[config.mk]
export PLATFORM = ihp-sg13g2
export DESIGN_NAME = restoring_divider
export DESIGN_NICKNAME = d
export VERILOG_FILES = /design/src/rtl/divider_pkg.sv /design/src/rtl/restoring_divider_step.sv /design/src/rtl/restoring_divider.sv
export SDC_FILE = /design/constraint.sdc
export NUM_CORES = 1
export LEC_CHECK = 0
export BUFFER_PORTS_ARGS = -buffer_cell sg13g2_buf_4
export CAP_MARGIN = 20
export CORE_MARGIN = 20
export CORE_UTILIZATION = 45
export CTS_CLUSTER_SIZE = 5
export DETAILED_ROUTE_END_ITERATION = 6
export GPL_ROUTABILITY_DRIVEN = 1
export GPL_TIMING_DRIVEN = 0
export PLACE_DENSITY_LB_ADDON = 0.05
export RECOVER_POWER = 100
export SYNTH_ARGS = -nofsm -noshare
export SYNTH_HDL_FRONTEND = slang
export SYNTH_HIERARCHICAL = 1
export SYNTH_SLANG_ARGS = --single-unit
[constraint.sdc]
create_clock -name clk_i -period 2.3 [get_ports clk_i]
set_input_delay 0.46 -clock clk_i [delete_from_list [all_inputs] [get_ports clk_i]]
set_output_delay 0.46 -clock clk_i [all_outputs]
set_load 0.05 [all_outputs]
[src/rtl/divider_pkg.sv]
// rtl/divider_pkg.sv - shared FSM type and sizing helper for the restoring divider
package divider_pkg;

    typedef enum logic [1:0] {
        IDLE   = 2'd0,
        DIVIDE = 2'd1,
        DONE   = 2'd2
    } divider_fsm_t;

    // Width of the step counter; it only needs to hold DATA_WIDTH-1.
    function automatic int counter_width(input int data_width);
        return $clog2(data_width);
    endfunction

endpackage

[src/rtl/restoring_divider_step.sv]
// rtl/restoring_divider_step.sv - one shift/trial-subtract/restore step of the restoring divider
module restoring_divider_step
    import divider_pkg::*;
#(
    parameter int DATA_WIDTH = 8
) (
    input  logic [DATA_WIDTH-1:0] rem_in,
    input  logic                  bit_in,
    input  logic [DATA_WIDTH-1:0] divisor,
    output logic [DATA_WIDTH-1:0] rem_out,
    output logic                  quot_bit
);

    // Shifted partial remainder is one bit wider than the operands, so the
    // sign of the trial subtraction comes from a full-width compare.
    logic [DATA_WIDTH:0]   shifted;
    logic [DATA_WIDTH-1:0] trial;
    logic                  negative;

    assign shifted  = {rem_in, bit_in};
    assign negative = (shifted < {1'b0, divisor});

    // When the trial is non-negative it is smaller than the divisor, so the
    // low DATA_WIDTH bits of the difference are the exact result.
    assign trial    = shifted[DATA_WIDTH-1:0] - divisor;

    assign quot_bit = ~negative;
    assign rem_out  = negative ? shifted[DATA_WIDTH-1:0] : trial;

endmodule

[src/rtl/restoring_divider.sv]
// rtl/restoring_divider.sv - multicycle restoring divider, one quotient bit per clock (signed option: DIVIDER_SIGNED_EN)
module restoring_divider
    import divider_pkg::*;
#(
    parameter int DATA_WIDTH = 8
) (
    input  logic                  clk_i,
    input  logic                  rst_n_i,
    input  logic [DATA_WIDTH-1:0] dividend_i,
    input  logic [DATA_WIDTH-1:0] divisor_i,
    input  logic                  data_valid_i,
    output logic [DATA_WIDTH-1:0] quotient_o,
    output logic [DATA_WIDTH-1:0] remainder_o,
    output logic                  data_valid_o,
    output logic                  divide_by_zero_o,
    output logic                  idle_o
);

    localparam int CW = counter_width(DATA_WIDTH);

    divider_fsm_t          state;
    logic [CW-1:0]         count;
    logic [DATA_WIDTH-1:0] rem_q;    // partial remainder
    logic [DATA_WIDTH-1:0] dvd_q;    // dividend shifting out, quotient shifting in
    logic [DATA_WIDTH-1:0] dsr_q;    // latched divisor magnitude
    logic                  dbz_q;

    logic [DATA_WIDTH-1:0] dvd_mag;
    logic [DATA_WIDTH-1:0] dsr_mag;
    logic [DATA_WIDTH-1:0] q_fix;
    logic [DATA_WIDTH-1:0] r_fix;
    logic [DATA_WIDTH-1:0] rem_next;
    logic                  q_bit;

    assign idle_o = (state == IDLE);

`ifdef DIVIDER_SIGNED_EN
    logic neg_quot;
    logic neg_rem;

    // The unsigned core runs on magnitudes; MIN stays MIN, which reads as
    // the correct unsigned magnitude 2^(DATA_WIDTH-1).
    assign dvd_mag = dividend_i[DATA_WIDTH-1] ? -dividend_i : dividend_i;
    assign dsr_mag = divisor_i[DATA_WIDTH-1]  ? -divisor_i  : divisor_i;
    assign q_fix   = neg_quot ? -dvd_q : dvd_q;
    assign r_fix   = neg_rem  ? -rem_q : rem_q;

    // Capture result signs on acceptance; divide-by-zero passes raw values through.
    always_ff @(posedge clk_i or negedge rst_n_i) begin
        if (!rst_n_i) begin
            neg_quot <= 1'b0;
            neg_rem  <= 1'b0;
        end else if (state == IDLE && data_valid_i) begin
            if (divisor_i == '0) begin
                neg_quot <= 1'b0;
                neg_rem  <= 1'b0;
            end else begin
                neg_quot <= dividend_i[DATA_WIDTH-1] ^ divisor_i[DATA_WIDTH-1];
                neg_rem  <= dividend_i[DATA_WIDTH-1];
            end
        end
    end
`else
    assign dvd_mag = dividend_i;
    assign dsr_mag = divisor_i;
    assign q_fix   = dvd_q;
    assign r_fix   = rem_q;
`endif

    restoring_divider_step #(
        .DATA_WIDTH (DATA_WIDTH)
    ) u_step (
        .rem_in   (rem_q),
        .bit_in   (dvd_q[DATA_WIDTH-1]),
        .divisor  (dsr_q),
        .rem_out  (rem_next),
        .quot_bit (q_bit)
    );

    // Control FSM, datapath registers and result registers.
    always_ff @(posedge clk_i or negedge rst_n_i) begin
        if (!rst_n_i) begin
            state            <= IDLE;
            count            <= '0;
            rem_q            <= '0;
            dvd_q            <= '0;
            dsr_q            <= '0;
            dbz_q            <= 1'b0;
            quotient_o       <= '0;
            remainder_o      <= '0;
            data_valid_o     <= 1'b0;
            divide_by_zero_o <= 1'b0;
        end else begin
            data_valid_o <= 1'b0;
            case (state)
                IDLE: begin
                    if (data_valid_i) begin
                        dsr_q <= dsr_mag;
                        if (divisor_i == '0) begin
                            dvd_q <= '1;
                            rem_q <= dividend_i;
                            dbz_q <= 1'b1;
                            state <= DONE;
                        end else begin
                            dvd_q <= dvd_mag;
                            rem_q <= '0;
                            dbz_q <= 1'b0;
                            count <= CW'(DATA_WIDTH - 1);
                            state <= DIVIDE;
                        end
                    end
                end
                DIVIDE: begin
                    rem_q <= rem_next;
                    dvd_q <= {dvd_q[DATA_WIDTH-2:0], q_bit};
                    count <= count - 1'b1;
                    if (count == '0) begin
                        state <= DONE;
                    end
                end
                DONE: begin
                    quotient_o       <= q_fix;
                    remainder_o      <= r_fix;
                    divide_by_zero_o <= dbz_q;
                    data_valid_o     <= 1'b1;
                    state            <= IDLE;
                end
                default: begin
                    state <= IDLE;
                end
            endcase
        end
    end

endmodule

== After elaboration in Yosys (flattened, before gate mapping) ==
Index checks and enable logic that the tools add are counted.
Word-level totals
  bits in registers: 48
  latch bits: 0
  RAM bits: 0
  bits in read-only memories: 0
  output and inout port bits: 19
  word-level logic and storage cells: 43
  memories: 0
Cells by class
  add/sub/neg operators: 2
  multipliers: 0
  div/mod/pow operators: 0
  $lt $le $gt $ge: 1
  equal/unequal tests: 5
  shifts and indexed selects: 0
  multiplexer cells: 16
  bitwise operators: 1
  reduce and logical (&&, ||, !) cells: 8
Operators by type and width (number)
  8-bit 2-to-1 mux: 5
  8-bit case mux with 2 select lines: 2
  9-bit by 8-bit < comparator with 1-bit output: 1
  8-bit zero test: 1
  8-bit subtractor: 1
  2-bit 2-to-1 mux: 3
  3-bit 2-to-1 mux: 2
  2-bit inequality test, second input constant: 3
  3-bit case mux with 2 select lines: 1
  2-bit AND reduction: 3
  2-bit case mux with 2 select lines: 1
  3-bit zero test: 1
  3-bit AND reduction: 1
  3-bit by 1-bit subtractor with 3-bit output, second input constant: 1
  2-bit by 1-bit equality test with 1-bit output, second input constant: 1
  2-bit equality test, second input constant: 1
  2-bit zero test: 1
  1-bit 2-to-1 mux: 2
  2-bit nonzero test: 1
  1-bit inverter: 1

== Depth between registers and ports, before layout ==
Gate-level depths: netlist (run 1).
  depth after elaboration: 4
  mapped depth: 12
  depth with buffers taken out: 11

== Modules after synthesis ==
Netlist (run 1), hierarchy kept.
By module, submodules not included
  restoring_divider: instances 1, cells an instance 209, area each 3955.0 µm²
  restoring_divider_step: instances 1, cells an instance 80, area each 792.8 µm²

== Least setup slack after synthesis (run 1) ==
No wires, ideal clock.
  kind: reg-to-reg
  start point: register dsr_q[0]
  end point: register rem_q[6], in the netlist r_fix[6]
  arrival: 1426 ps
  data required time: 2176 ps
  path slack: 749 ps
  cell stages (with the launch flop): 13
  buffers on the path: 1
  period minus slack after synthesis: 1551 ps
  cell sequence: dfrbpq_1 -> nor2b_2 -> a221oi_1 -> nor4_1 -> nor4_2 -> a21oi_1 -> o21ai_1 -> buf_4 -> nand2_1 -> xnor2_1 -> nand2b_1 -> a221oi_1 -> a21oi_1
Between the ends
  cells in the longest elaborated chain, start to end: 3
  elaborated cells on any way between the ends: 4
Ends and longest elaborated chain
  start, declared: line restoring_divider.sv:25  | logic [DATA_WIDTH-1:0] dsr_q;
  start signal, assigned: line restoring_divider.sv:98  | dsr_q <= dsr_mag;
  8-bit subtractor / 9-bit by 8-bit < comparator with 1-bit output (equally long branches): line restoring_divider_step.sv:25, restoring_divider_step.sv:21
  8-bit 2-to-1 mux (*): line restoring_divider_step.sv:28  | assign rem_out = negative ? shifted[DATA_WIDTH-1:0] : trial;
  via rem_next[6]: line restoring_divider.sv:32  | logic [DATA_WIDTH-1:0] rem_next;
  8-bit case mux with 2 select lines (*): line restoring_divider.sv:95  | case (state)
  end signal, assigned: line restoring_divider.sv:101  | rem_q <= dividend_i;
  end signal, assigned: line restoring_divider.sv:114  | rem_q <= rem_next;
  end, declared: line restoring_divider.sv:23  | logic [DATA_WIDTH-1:0] rem_q;
Mark *: on every way through the listed nets, which the timed path passes. The rest lies on a longest branch.
A chain may end at the register's enable or synchronous reset.

== Worst setup path in the final report (run 1) ==
  start point: register dvd_q[7]
  end point: register rem_q[6], in the netlist r_fix[6]
Between the ends
  cells in the longest elaborated chain, start to end: 3
  elaborated cells on any way between the ends: 4
Ends and longest elaborated chain
  start, declared: line restoring_divider.sv:24  | logic [DATA_WIDTH-1:0] dvd_q;
  start signal, assigned: line restoring_divider.sv:105  | dvd_q <= dvd_mag;
  start signal, assigned: line restoring_divider.sv:115  | dvd_q <= {dvd_q[DATA_WIDTH-2:0], q_bit};
  8-bit subtractor / 9-bit by 8-bit < comparator with 1-bit output (equally long branches): line restoring_divider_step.sv:25, restoring_divider_step.sv:21
  8-bit 2-to-1 mux (*): line restoring_divider_step.sv:28
  via rem_next[6]: line restoring_divider.sv:32
  8-bit case mux with 2 select lines (*): line restoring_divider.sv:95
Marks and branches as above.

==> qor.yml, run 1 <==
setup_path:
  cp-end-kind: "flip-flop"
  endpoint: "r_fix[6]$_DFFE_PN0P_"
  critPathKind: "reg -> reg"
  start_kind: "flip-flop"
  critPathRequiredTime_ns: 2.42
  slowest_stage: "nor4_1"
  r2r-end: "r_fix[6]$_DFFE_PN0P_"
  cp_num_cells: 12
  critical_path.max_fanout: 8
  path_delay_family: "simple AND/OR/NAND/NOR gates"
  cp_num_buf_inv: 1
  critPathMaxStageDelay_ns: 0.31
  crit_chain: "nor2b_2, a221oi_1, nor4_1, nor4_1, a21oi_1, o21ai_1, buf_4, nand2_1, xnor2_1, nand2b_1, a221oi_1, a21oi_1"
  cp.arrival_ns: 2.06
  r2r-start: "dvd_q[7]$_DFFE_PN0P_"
  r2r_slack_ns: 0.36
  reg2reg_depth: 12
  startpoint: "dvd_q[7]$_DFFE_PN0P_"
timing:
  finalHoldViolations: 0
  worstMarginPinSlew_ns: 0.320
  setup_viol: 0
  clock.fmax_ghz: 0.514
  skew_ns: 0.00629
  finalCritPeriodShare_pct: 84.6
  relSlewSlack_pct: 87.2
  finalSetupTns_ns: 0
  grt_setup_unrepaired: "false"
  holdWs_ns: 0.282
  slew_viol_final: 0
  finalCriticalPeriod_ns: 1.94
  drv_fanout: 0
  worst_slack_ns: 0.355
logic_synthesis:
  synthFlopType: "dfrbpq_1"
  ys_types: 31
  synth_seq_cells: 48
  ys_seq_area_share_pct: 49.5
  netlist_area_um2: 4750
  yosys_warnings: 4
  synth_cells: 289
  syn_nets: 308
  synth.avg_cell_area_um2: 16.4
drt:
  dr.pass1.iters: 4
  wl_metal3_mm: 4.26
  dr_wl_metal4_um: 175
  metal2_length_mm: 4.77
  vias: 2165
  wl_per_cell_um: 25.9
  ant_nets: 0
  drc: 0
  drtIter0Drc: 79
  wl_mm: 9.21
  viasPerCell: 6.10
global_routing:
  antenna_found_initial: 0
  grt_use_metal2_pct: 16.1
  track_usage_pct: 6.53
  grt_pass1_wl_mm: 14.4
  grt_pass1_vias: 2215
  globalRoutemetal4Util_pct: 0.116
  busiest_layer: "Metal2"
  grt-ovfl-total: 0
  metal3_usage_pct: 10.6
  grt_max_degree: 9
cts:
  clk_pin_slew_ns: 0.05
  clk_latency_ns: 0.23
  cts.path.max_buffers: 2
  cts_tree: "built"
  cts_hold_buf: 0
  cts_sinks: 48
  cts_resized: 0
  root_buffer: "buf_4"
  cts_setup_buffers: 0
  cts_made_buffers: 9
  cts_max_level: 3
final_layout:
  antennaDiodeCount: 0
  finalNetCount: 376
  final_layout_size_suffix_gt1_share_pct: 9.86
  fin_cells: 355
  area_growth_pct: 12.9
  nFillCells: 617
placement:
  placed_cells: 346
  gp_congestion: 0.479
  dp_slack_ns: 0.503
  dpl.hpwl_mm: 7.31
  numPortBuffers: 37
floorplan:
  die_w_um: 143
  die_h_um: 143
  io_pins: 38
  core_um2: 10000
  num_rows: 26
  nWellTaps: 0
  die_area_um2: 20400
  start_util_pct: 47.3
flow_run:
  max_cap_viol_count: 0
run_status:
  status: "finished, final reports clean"
power:
  sw_frac_of_total_pct: 35.5
  ir_drop_mv: 5.06
  p_leak_nw: 311
  switchingPower_w: 0.00141
  intPower_w: 0.00256
  p_clk_share_pct: 8.2
  p_comb_share_pct: 45.3
  power.density_nw_per_um2: 742
  seqPwrFrac_pct: 46.5
min_path:
  hp-class: "reg -> reg"
## logic make-up after synthesis
family                 after synthesis  share of synthesized area (%)
AO/OA/AOI/OAI                       67                           14.9
XOR/XNOR                            13                           3.97
buffers and inverters               43                           7.18
flip-flops                          48                           49.5
multiplexers                        12                           4.62
AND/OR/NAND/NOR                    106                           19.8
## cell type report
type	instances	area (um^2)	area share, %
timing repair buffer	57	544	10.2
buffer	14	143	2.67
clock buffer	9	131	2.44
sequential	48	2350	43.9
inverter	29	158	2.95
multi-input combinational	198	2030	37.9
## stage by stage
| stage | power, W | area [um^2] | utilization, % |
|---|---|---|---|
| after detailed placement | 0.00382 | 5430 | 54.0 |
| final | 0.00398 | 5360 | 53.3 |
| after floorplan | 0.00327 | 4750 | - |
| after CTS | 0.00415 | 5560 | 55.3 |
| after global routing | 0.00424 | 5360 | 53.3 |
| after global placement | 0.00375 | 5290 | 52.6 |
## flip-flops by register name, summed over array words and instances (netlist names), 2 cells and up
name         cells
dsr_q            8
dvd_q            8
quotient_o       8
r_fix            8
remainder_o      8
count            3
state            2
## routing by layer
layer | vias to the layer above | part of all wire (%)
Metal1 | 1164 | -
Metal2 | 970 | 52
Metal3 | 31 | 46
Metal4 | 0 | 1.9
Metal5 | - | 0
## synth_stat cells (4+ instances only)
library cell   n  area [um^2]
a21o_1         4         50.8
a21oi_1       16          145
a221oi_1      11          160
a22oi_1       13          141
and2_1         6         54.4
buf_2          6         54.4
dfrbpq_1      48         2350
inv_1         29          158
mux2_1        11          200
nand2_1       31          225
nand2b_1      14          127
nand3_1        4         36.3
nor2_1        17          123
nor2b_1        5         45.4
nor3_1        12          109
nor4_1         4         43.5
o21ai_1       23          209
xnor2_1       10          145
## power groups by stage
stage / logic (W) / clock network, W / registers (W)
global route: 0.00199 / 0.000365 / 0.00188
global placement: 0.00188 / 0 / 0.00187
floorplan: 0.00123 / 0 / 0.00204
CTS: 0.00195 / 0.000337 / 0.00186
finish: 0.00180 / 0.000325 / 0.00185
detailed placement: 0.00194 / 0 / 0.00188
## cells in the final DEF (no fill, tap or decap), drive strengths merged
| master | instances |
|---|---|
| a21oi | 16 |
| nand3b | 1 |
| a21o | 4 |
| nor2b | 7 |
| nand2 | 32 |
| inv | 29 |
| xnor2 | 10 |
| buf | 77 |
| nor4 | 7 |
| xor2 | 3 |
| and2 | 7 |
| a22oi | 13 |
| dlygate4sd2 | 2 |
| a221oi | 11 |
| nor2 | 18 |
| mux2 | 12 |
| dlygate4sd3 | 1 |
| dfrbpq | 48 |
| nand3 | 4 |
| nor3 | 12 |
| o21ai | 23 |
| nand2b | 15 |
| or2 | 3 |
## tightest hold or removal path: stages (launching register included)
cell	delay, ns
dfrbpq_1	0.18
nand2_1	0.03
o21ai_1	0.04
## how the worst min path moves through the flow
stage	from	endpoint	cells past startpoint
5_1_grt	remainder_o[5]$_DFFE_PN0P_	remainder_o[5]$_DFFE_PN0P_	2
3_5_place_dp	remainder_o[0]$_DFFE_PN0P_	remainder_o[0]$_DFFE_PN0P_	2
3_3_place_gp	remainder_o[2]$_DFFE_PN0P_	remainder_o[2]$_DFFE_PN0P_	2
6_report	remainder_o[2]$_DFFE_PN0P_	remainder_o[2]$_DFFE_PN0P_	2
2_1_floorplan	dbz_q$_DFFE_PN0P_	dbz_q$_DFFE_PN0P_	2
4_1_cts	quotient_o[4]$_DFFE_PN0P_	quotient_o[4]$_DFFE_PN0P_	2
No activity file was read; power rests on OpenSTA's default activity.
==> inputs of run 2 (changes only) <==
- clock period: 2.3 -> 1.9 ns (I/O delays scaled with it)
==> qor.yml, run 2 (same netlist as run 1, synthesis figures left out) <==
global_routing:
  busiest_layer: "Metal2"
  metal3_usage_pct: 10.6
  track_usage_pct: 6.53
  grt_pass1_wl_mm: 14.4
  grt-ovfl-total: 0
  globalRoutemetal4Util_pct: 0.116
  antenna_found_initial: 0
  grt_pass1_vias: 2215
  grt_max_degree: 9
  grt_use_metal2_pct: 16.1
floorplan:
  die_w_um: 143
  num_rows: 26
  start_util_pct: 47.3
  die_h_um: 143
  nWellTaps: 0
  core_um2: 10000
  die_area_um2: 20400
  io_pins: 38
timing:
  clock.fmax_ghz: 0.571
  relSlewSlack_pct: 90.1
  holdWs_ns: 0.282
  grt_setup_unrepaired: "false"
  drv_fanout: 0
  setup_viol: 0
  finalSetupTns_ns: 0
  finalHoldViolations: 0
  worstMarginPinSlew_ns: 0.247
  slew_viol_final: 0
  finalCriticalPeriod_ns: 1.75
  skew_ns: 0.00601
  finalCritPeriodShare_pct: 92.2
power:
  p_leak_nw: 305
  ir_drop_mv: 5.62
  power_w: 0.00489
  power.density_nw_per_um2: 900
drt:
  drc: 0
  viasPerCell: 6.06
  dr.pass1.iters: 4
  drtIter0Drc: 81
  ant_nets: 0
  wl_mm: 9.26
  wl_per_cell_um: 25.8
  vias: 2177
setup_path:
  cp.arrival_ns: 1.87
  startpoint: "dsr_q[0]$_DFFE_PN0P_"
  slowest_stage: "dfrbpq_1"
  endpoint: "r_fix[6]$_DFFE_PN0P_"
  critPathKind: "reg -> reg"
  crit_chain: "nor2b_2, a221oi_1, buf_2, nor4_2, nor4_2, a21oi_1, o21ai_1, buf_4, nand2_1, xnor2_1, nand2b_1, a221oi_1, a21oi_1"
  critPathRequiredTime_ns: 2.02
  r2r-end: "r_fix[6]$_DFFE_PN0P_"
  reg2reg_depth: 13
  start_kind: "flip-flop"
  critPathMaxStageDelay_ns: 0.20
  r2r-start: "dsr_q[0]$_DFFE_PN0P_"
  cp-end-kind: "flip-flop"
  r2r_slack_ns: 0.15
  critical_path.max_fanout: 8
final_layout:
  mostFrequentLayoutCell: "buf_1"
  area_growth_pct: 14.4
  finalNetCount: 380
  nFillCells: 623
  mostFrequentLayoutCells: "buf_1, dfrbpq_1, nand2_1, inv_1, buf_4"
  final_core_util_pct: 54.1
  antennaDiodeCount: 0
  fin_cells: 359
  final_layout_size_suffix_gt1_share_pct: 12.5
cts:
  clk_pin_slew_ns: 0.05
  root_buffer: "buf_4"
  clk_latency_ns: 0.23
  cts_tree: "built"
  cts.path.max_buffers: 2
  cts_max_level: 3
  cts_made_buffers: 9
  cts_sinks: 48
  cts_hold_buf: 0
flow_run:
  max_cap_viol_count: 0
run_status:
  status: "finished, final reports clean"
placement:
  placed_cells: 346
  numPortBuffers: 37
  gp_congestion: 0.479
  dpl.hpwl_mm: 7.31
min_path:
  hp-class: "reg -> reg"
[run 2: changes by cell type in the layout (fill, tap and decap cells not counted)]
cell,change
inv_1,-1
inv_2,+1
nor4_2,+3
buf_1,+3
dfrbpq_1,-5
nor4_1,-3
dfrbpq_2,+5
buf_2,+1
[run 2: final cells by class]
class,instances,area [um^2],area share (%)
sequential,48,2360,43.4
multi-input combinational,198,2060,38.0
timing repair buffer,61,575,10.6
inverter,29,160,2.94
buffer,14,143,2.64
clock buffer,9,131,2.40
[run 2: layer usage]
metal | vias up | routed length [um]
Metal1 | 1172 | -
Metal2 | 973 | 4810
Metal3 | 32 | 4270
Metal4 | 0 | 180
Metal5 | - | 0
[run 2: per-stage QoR]
| stage | area, um^2 | setup WS, ns |
|---|---|---|
| floorplan | 4750 | 0.349 |
| global placement | 5290 | 0.110 |
| detailed placement | 5430 | 0.103 |
| CTS | 5560 | 0.0737 |
| global route | 5430 | 0.00660 |
| finish | 5430 | 0.147 |
[run 2: how the worst min path moves through the flow]
stage	slack [ns]	end	startpoint	cells past startpoint
global placement	0.28	remainder_o[2]$_DFFE_PN0P_	remainder_o[2]$_DFFE_PN0P_	2
floorplan	0.26	dbz_q$_DFFE_PN0P_	dbz_q$_DFFE_PN0P_	2
CTS	0.29	quotient_o[4]$_DFFE_PN0P_	quotient_o[4]$_DFFE_PN0P_	2
global route	0.30	remainder_o[5]$_DFFE_PN0P_	remainder_o[5]$_DFFE_PN0P_	2
finish	0.28	remainder_o[2]$_DFFE_PN0P_	remainder_o[2]$_DFFE_PN0P_	2
detailed placement	0.28	remainder_o[0]$_DFFE_PN0P_	remainder_o[0]$_DFFE_PN0P_	2
[run 2: report_power, final]
group          switching [W]  internal (W)
combinational        0.00130      0.000950
clock               0.000219      0.000174
sequential          0.000220       0.00203
total                0.00174       0.00315
[run 2: timing repair]
| action | CTS | global route |
|---|---|---|
| endpoints found under the setup margin | 0 | 6 |
| setup buffers | 0 | 4 |
| gates resized for setup | 0 | 8 |
[run 2: critical path, delay by kind of cell (launching register included)]
| family | cells | cell delay [ns] |
|---|---|---|
| AO/OA/AOI/OAI | 5 | 0.54 |
| AND/OR/NAND/NOR | 5 | 0.51 |
| buffers and inverters | 2 | 0.25 |
| flip-flops | 1 | 0.20 |
| XOR/XNOR | 1 | 0.12 |
==> inputs of run 3 (changes only) <==
--- a/config.mk
+++ b/config.mk
@@ -17,2 +17,3 @@
 export RECOVER_POWER = 100
+export REMOVE_ABC_BUFFERS = 1
 export SYNTH_ARGS = -nofsm -noshare
==> constraint.sdc (replaced) <==
create_clock -name clk_i -period 1.46 [get_ports clk_i]
set_input_delay 0.292 -clock clk_i [delete_from_list [all_inputs] [get_ports clk_i]]
set_output_delay 0.292 -clock clk_i [all_outputs]
set_load 0.02 [all_outputs]
==> qor.yml, run 3 (same netlist as run 1, synthesis figures left out) <==
drt:
  wl_mm: 9.33
  wl_metal3_mm: 4.12
  metal2_length_mm: 4.99
  drc: 0
  top_layer_used: "Metal4"
  viasPerCell: 6.08
  wl_per_cell_um: 25.6
  vias: 2219
  dr.pass1.iters: 4
  ant_nets: 0
  dr_wl_metal4_um: 217
  drtIter0Drc: 77
setup_path:
  start_kind: "flip-flop"
  crit_chain: "nor2b_2, a221oi_1, buf_2, nor4_2, nor4_2, a21oi_1, o21ai_1, buf_4, nand2_2, xnor2_1, nand2b_1, a221oi_1, a21oi_1"
  startpoint: "dsr_q[0]$_DFFE_PN0P_"
  cp-end-kind: "flip-flop"
  critPathRequiredTime_ns: 1.57
  critPathMaxStageDelay_ns: 0.22
  critical_path.max_fanout: 8
  critPathKind: "reg -> reg"
  cp.arrival_ns: 1.84
  slowest_stage: "nor4_2"
  r2r-start: "dsr_q[0]$_DFFE_PN0P_"
global_routing:
  antenna_found_initial: 0
  grt_pass1_vias: 2271
  track_usage_pct: 6.50
  grt_pass1_wl_mm: 14.5
  grt_max_degree: 9
  grt-ovfl-total: 0
placement:
  dpl.hpwl_mm: 6.92
  gp_congestion: 0.474
  numPortBuffers: 37
  place_area_um2: 5310
final_layout:
  antennaDiodeCount: 0
  mostFrequentLayoutCell: "buf_1"
  mostFrequentLayoutCells: "buf_1, dfrbpq_1, inv_1, buf_4, nand2_1"
  final_layout_size_suffix_gt1_share_pct: 15.9
  area_growth_pct: 15.7
  final_cell_area_um2: 5490
  finalNetCount: 386
timing:
  skew_ns: 0.00566
  finalCriticalPeriod_ns: 1.73
  worst_slack_ns: -0.272
  clock.fmax_ghz: 0.577
  drv_fanout: 0
  finalCritPeriodShare_pct: 119
  finalHoldViolations: 0
  finalSetupTns_ns: -2.15
  worstMarginPinSlew_ns: 0.264
  relSlewSlack_pct: 89.5
  setup_viol: 9
  slew_viol_final: 0
  grt_setup_unrepaired: "true"
floorplan:
  die_h_um: 143
  io_pins: 38
  die_w_um: 143
  start_util_pct: 47.3
  die_area_um2: 20400
  core_um2: 10000
  nWellTaps: 0
  num_rows: 26
flow_run:
  max_cap_viol_count: 0
min_path:
  hp-start: "dividend_i[0]"
  hp-class: "in -> reg"
cts:
  root_buffer: "buf_4"
  cts_hold_buf: 0
  cts_max_level: 3
  cts_made_buffers: 9
  cts.path.max_buffers: 2
  clk_pin_slew_ns: 0.05
  clk_latency_ns: 0.23
  cts_sinks: 48
  cts_tree: "built"
run_status:
  status: "complete, but fails checks"
  violations: "setup timing"
power:
  ir_drop_mv: 21.2
  p_leak_nw: 309
  power.density_nw_per_um2: 1130
==> run 3: cell count changes in the layout (fill, tap and decap cells not counted), sizes merged <==
cell / delta
buf: +8
dlygate4sd3: -1
dlygate4sd2: -1
==> run 3: repair_timing <==
item	4_1_cts	5_1_grt
gates resized for setup	17	10
setup endpoints to repair	18	25
pin swaps	9	8
setup buffers	12	5
==> run 3: stage by stage <==
stage / std cells / setup WS [ns] / util, % / power (W) / hold slack, ns
floorplan: 275 / -0.214 / - / 0.00475 / 0.262
global placement: 312 / -0.576 / 50.8 / 0.00546 / 0.274
detailed placement: 340 / -0.541 / 52.8 / 0.00559 / 0.278
CTS: 361 / -0.222 / 55.6 / 0.00631 / 0.224
global route: 365 / -0.416 / 54.7 / 0.00664 / 0.230
finish: 365 / -0.272 / 54.7 / 0.00621 / 0.238
==> run 3: final cells by class <==
type / count / area [um^2]
fill: 591 / 4560
timing repair buffer: 81 / 744
clock buffer: 9 / 131
inverter: 29 / 160
sequential: 48 / 2370
multi-input combinational: 198 / 2090
==> run 3: path summary, 6_finish.rpt <==
kind,slack [ns],cells past startpoint,to
min in group asynchronous,0.54,2,state[0]$_DFFE_PN0P_
max reg2reg,-0.27,13,r_fix[5]$_DFFE_PN0P_
max in group asynchronous,0.30,4,remainder_o[6]$_DFFE_PN0P_
min reg2reg,0.28,2,remainder_o[6]$_DFFE_PN0P_
max,-0.27,13,r_fix[5]$_DFFE_PN0P_
min,0.24,3,r_fix[0]$_DFFE_PN0P_
==> run 3: routing by layer <==
metal | vias up | track usage [%]
Metal1 | 1178 | -
Metal2 | 997 | 17.2
Metal3 | 44 | 9.72
Metal4 | 0 | 0
Metal5 | - | 0
==> run 3: worst max-delay path: cells and delay by family, from the launching register on <==
family / cells / cell delay [ns]
simple gates: 5 / 0.51
xor+xnor: 1 / 0.09
compound gates: 5 / 0.55
flops: 1 / 0.19
buf+inv: 2 / 0.27
==> run 3: power breakdown <==
| part | switching, W | internal (W) |
|---|---|---|
| clock network | 0.000279 | 0.000227 |
| registers | 0.000254 | 0.00265 |
| logic | 0.00151 | 0.00129 |
| total | 0.00205 | 0.00417 |
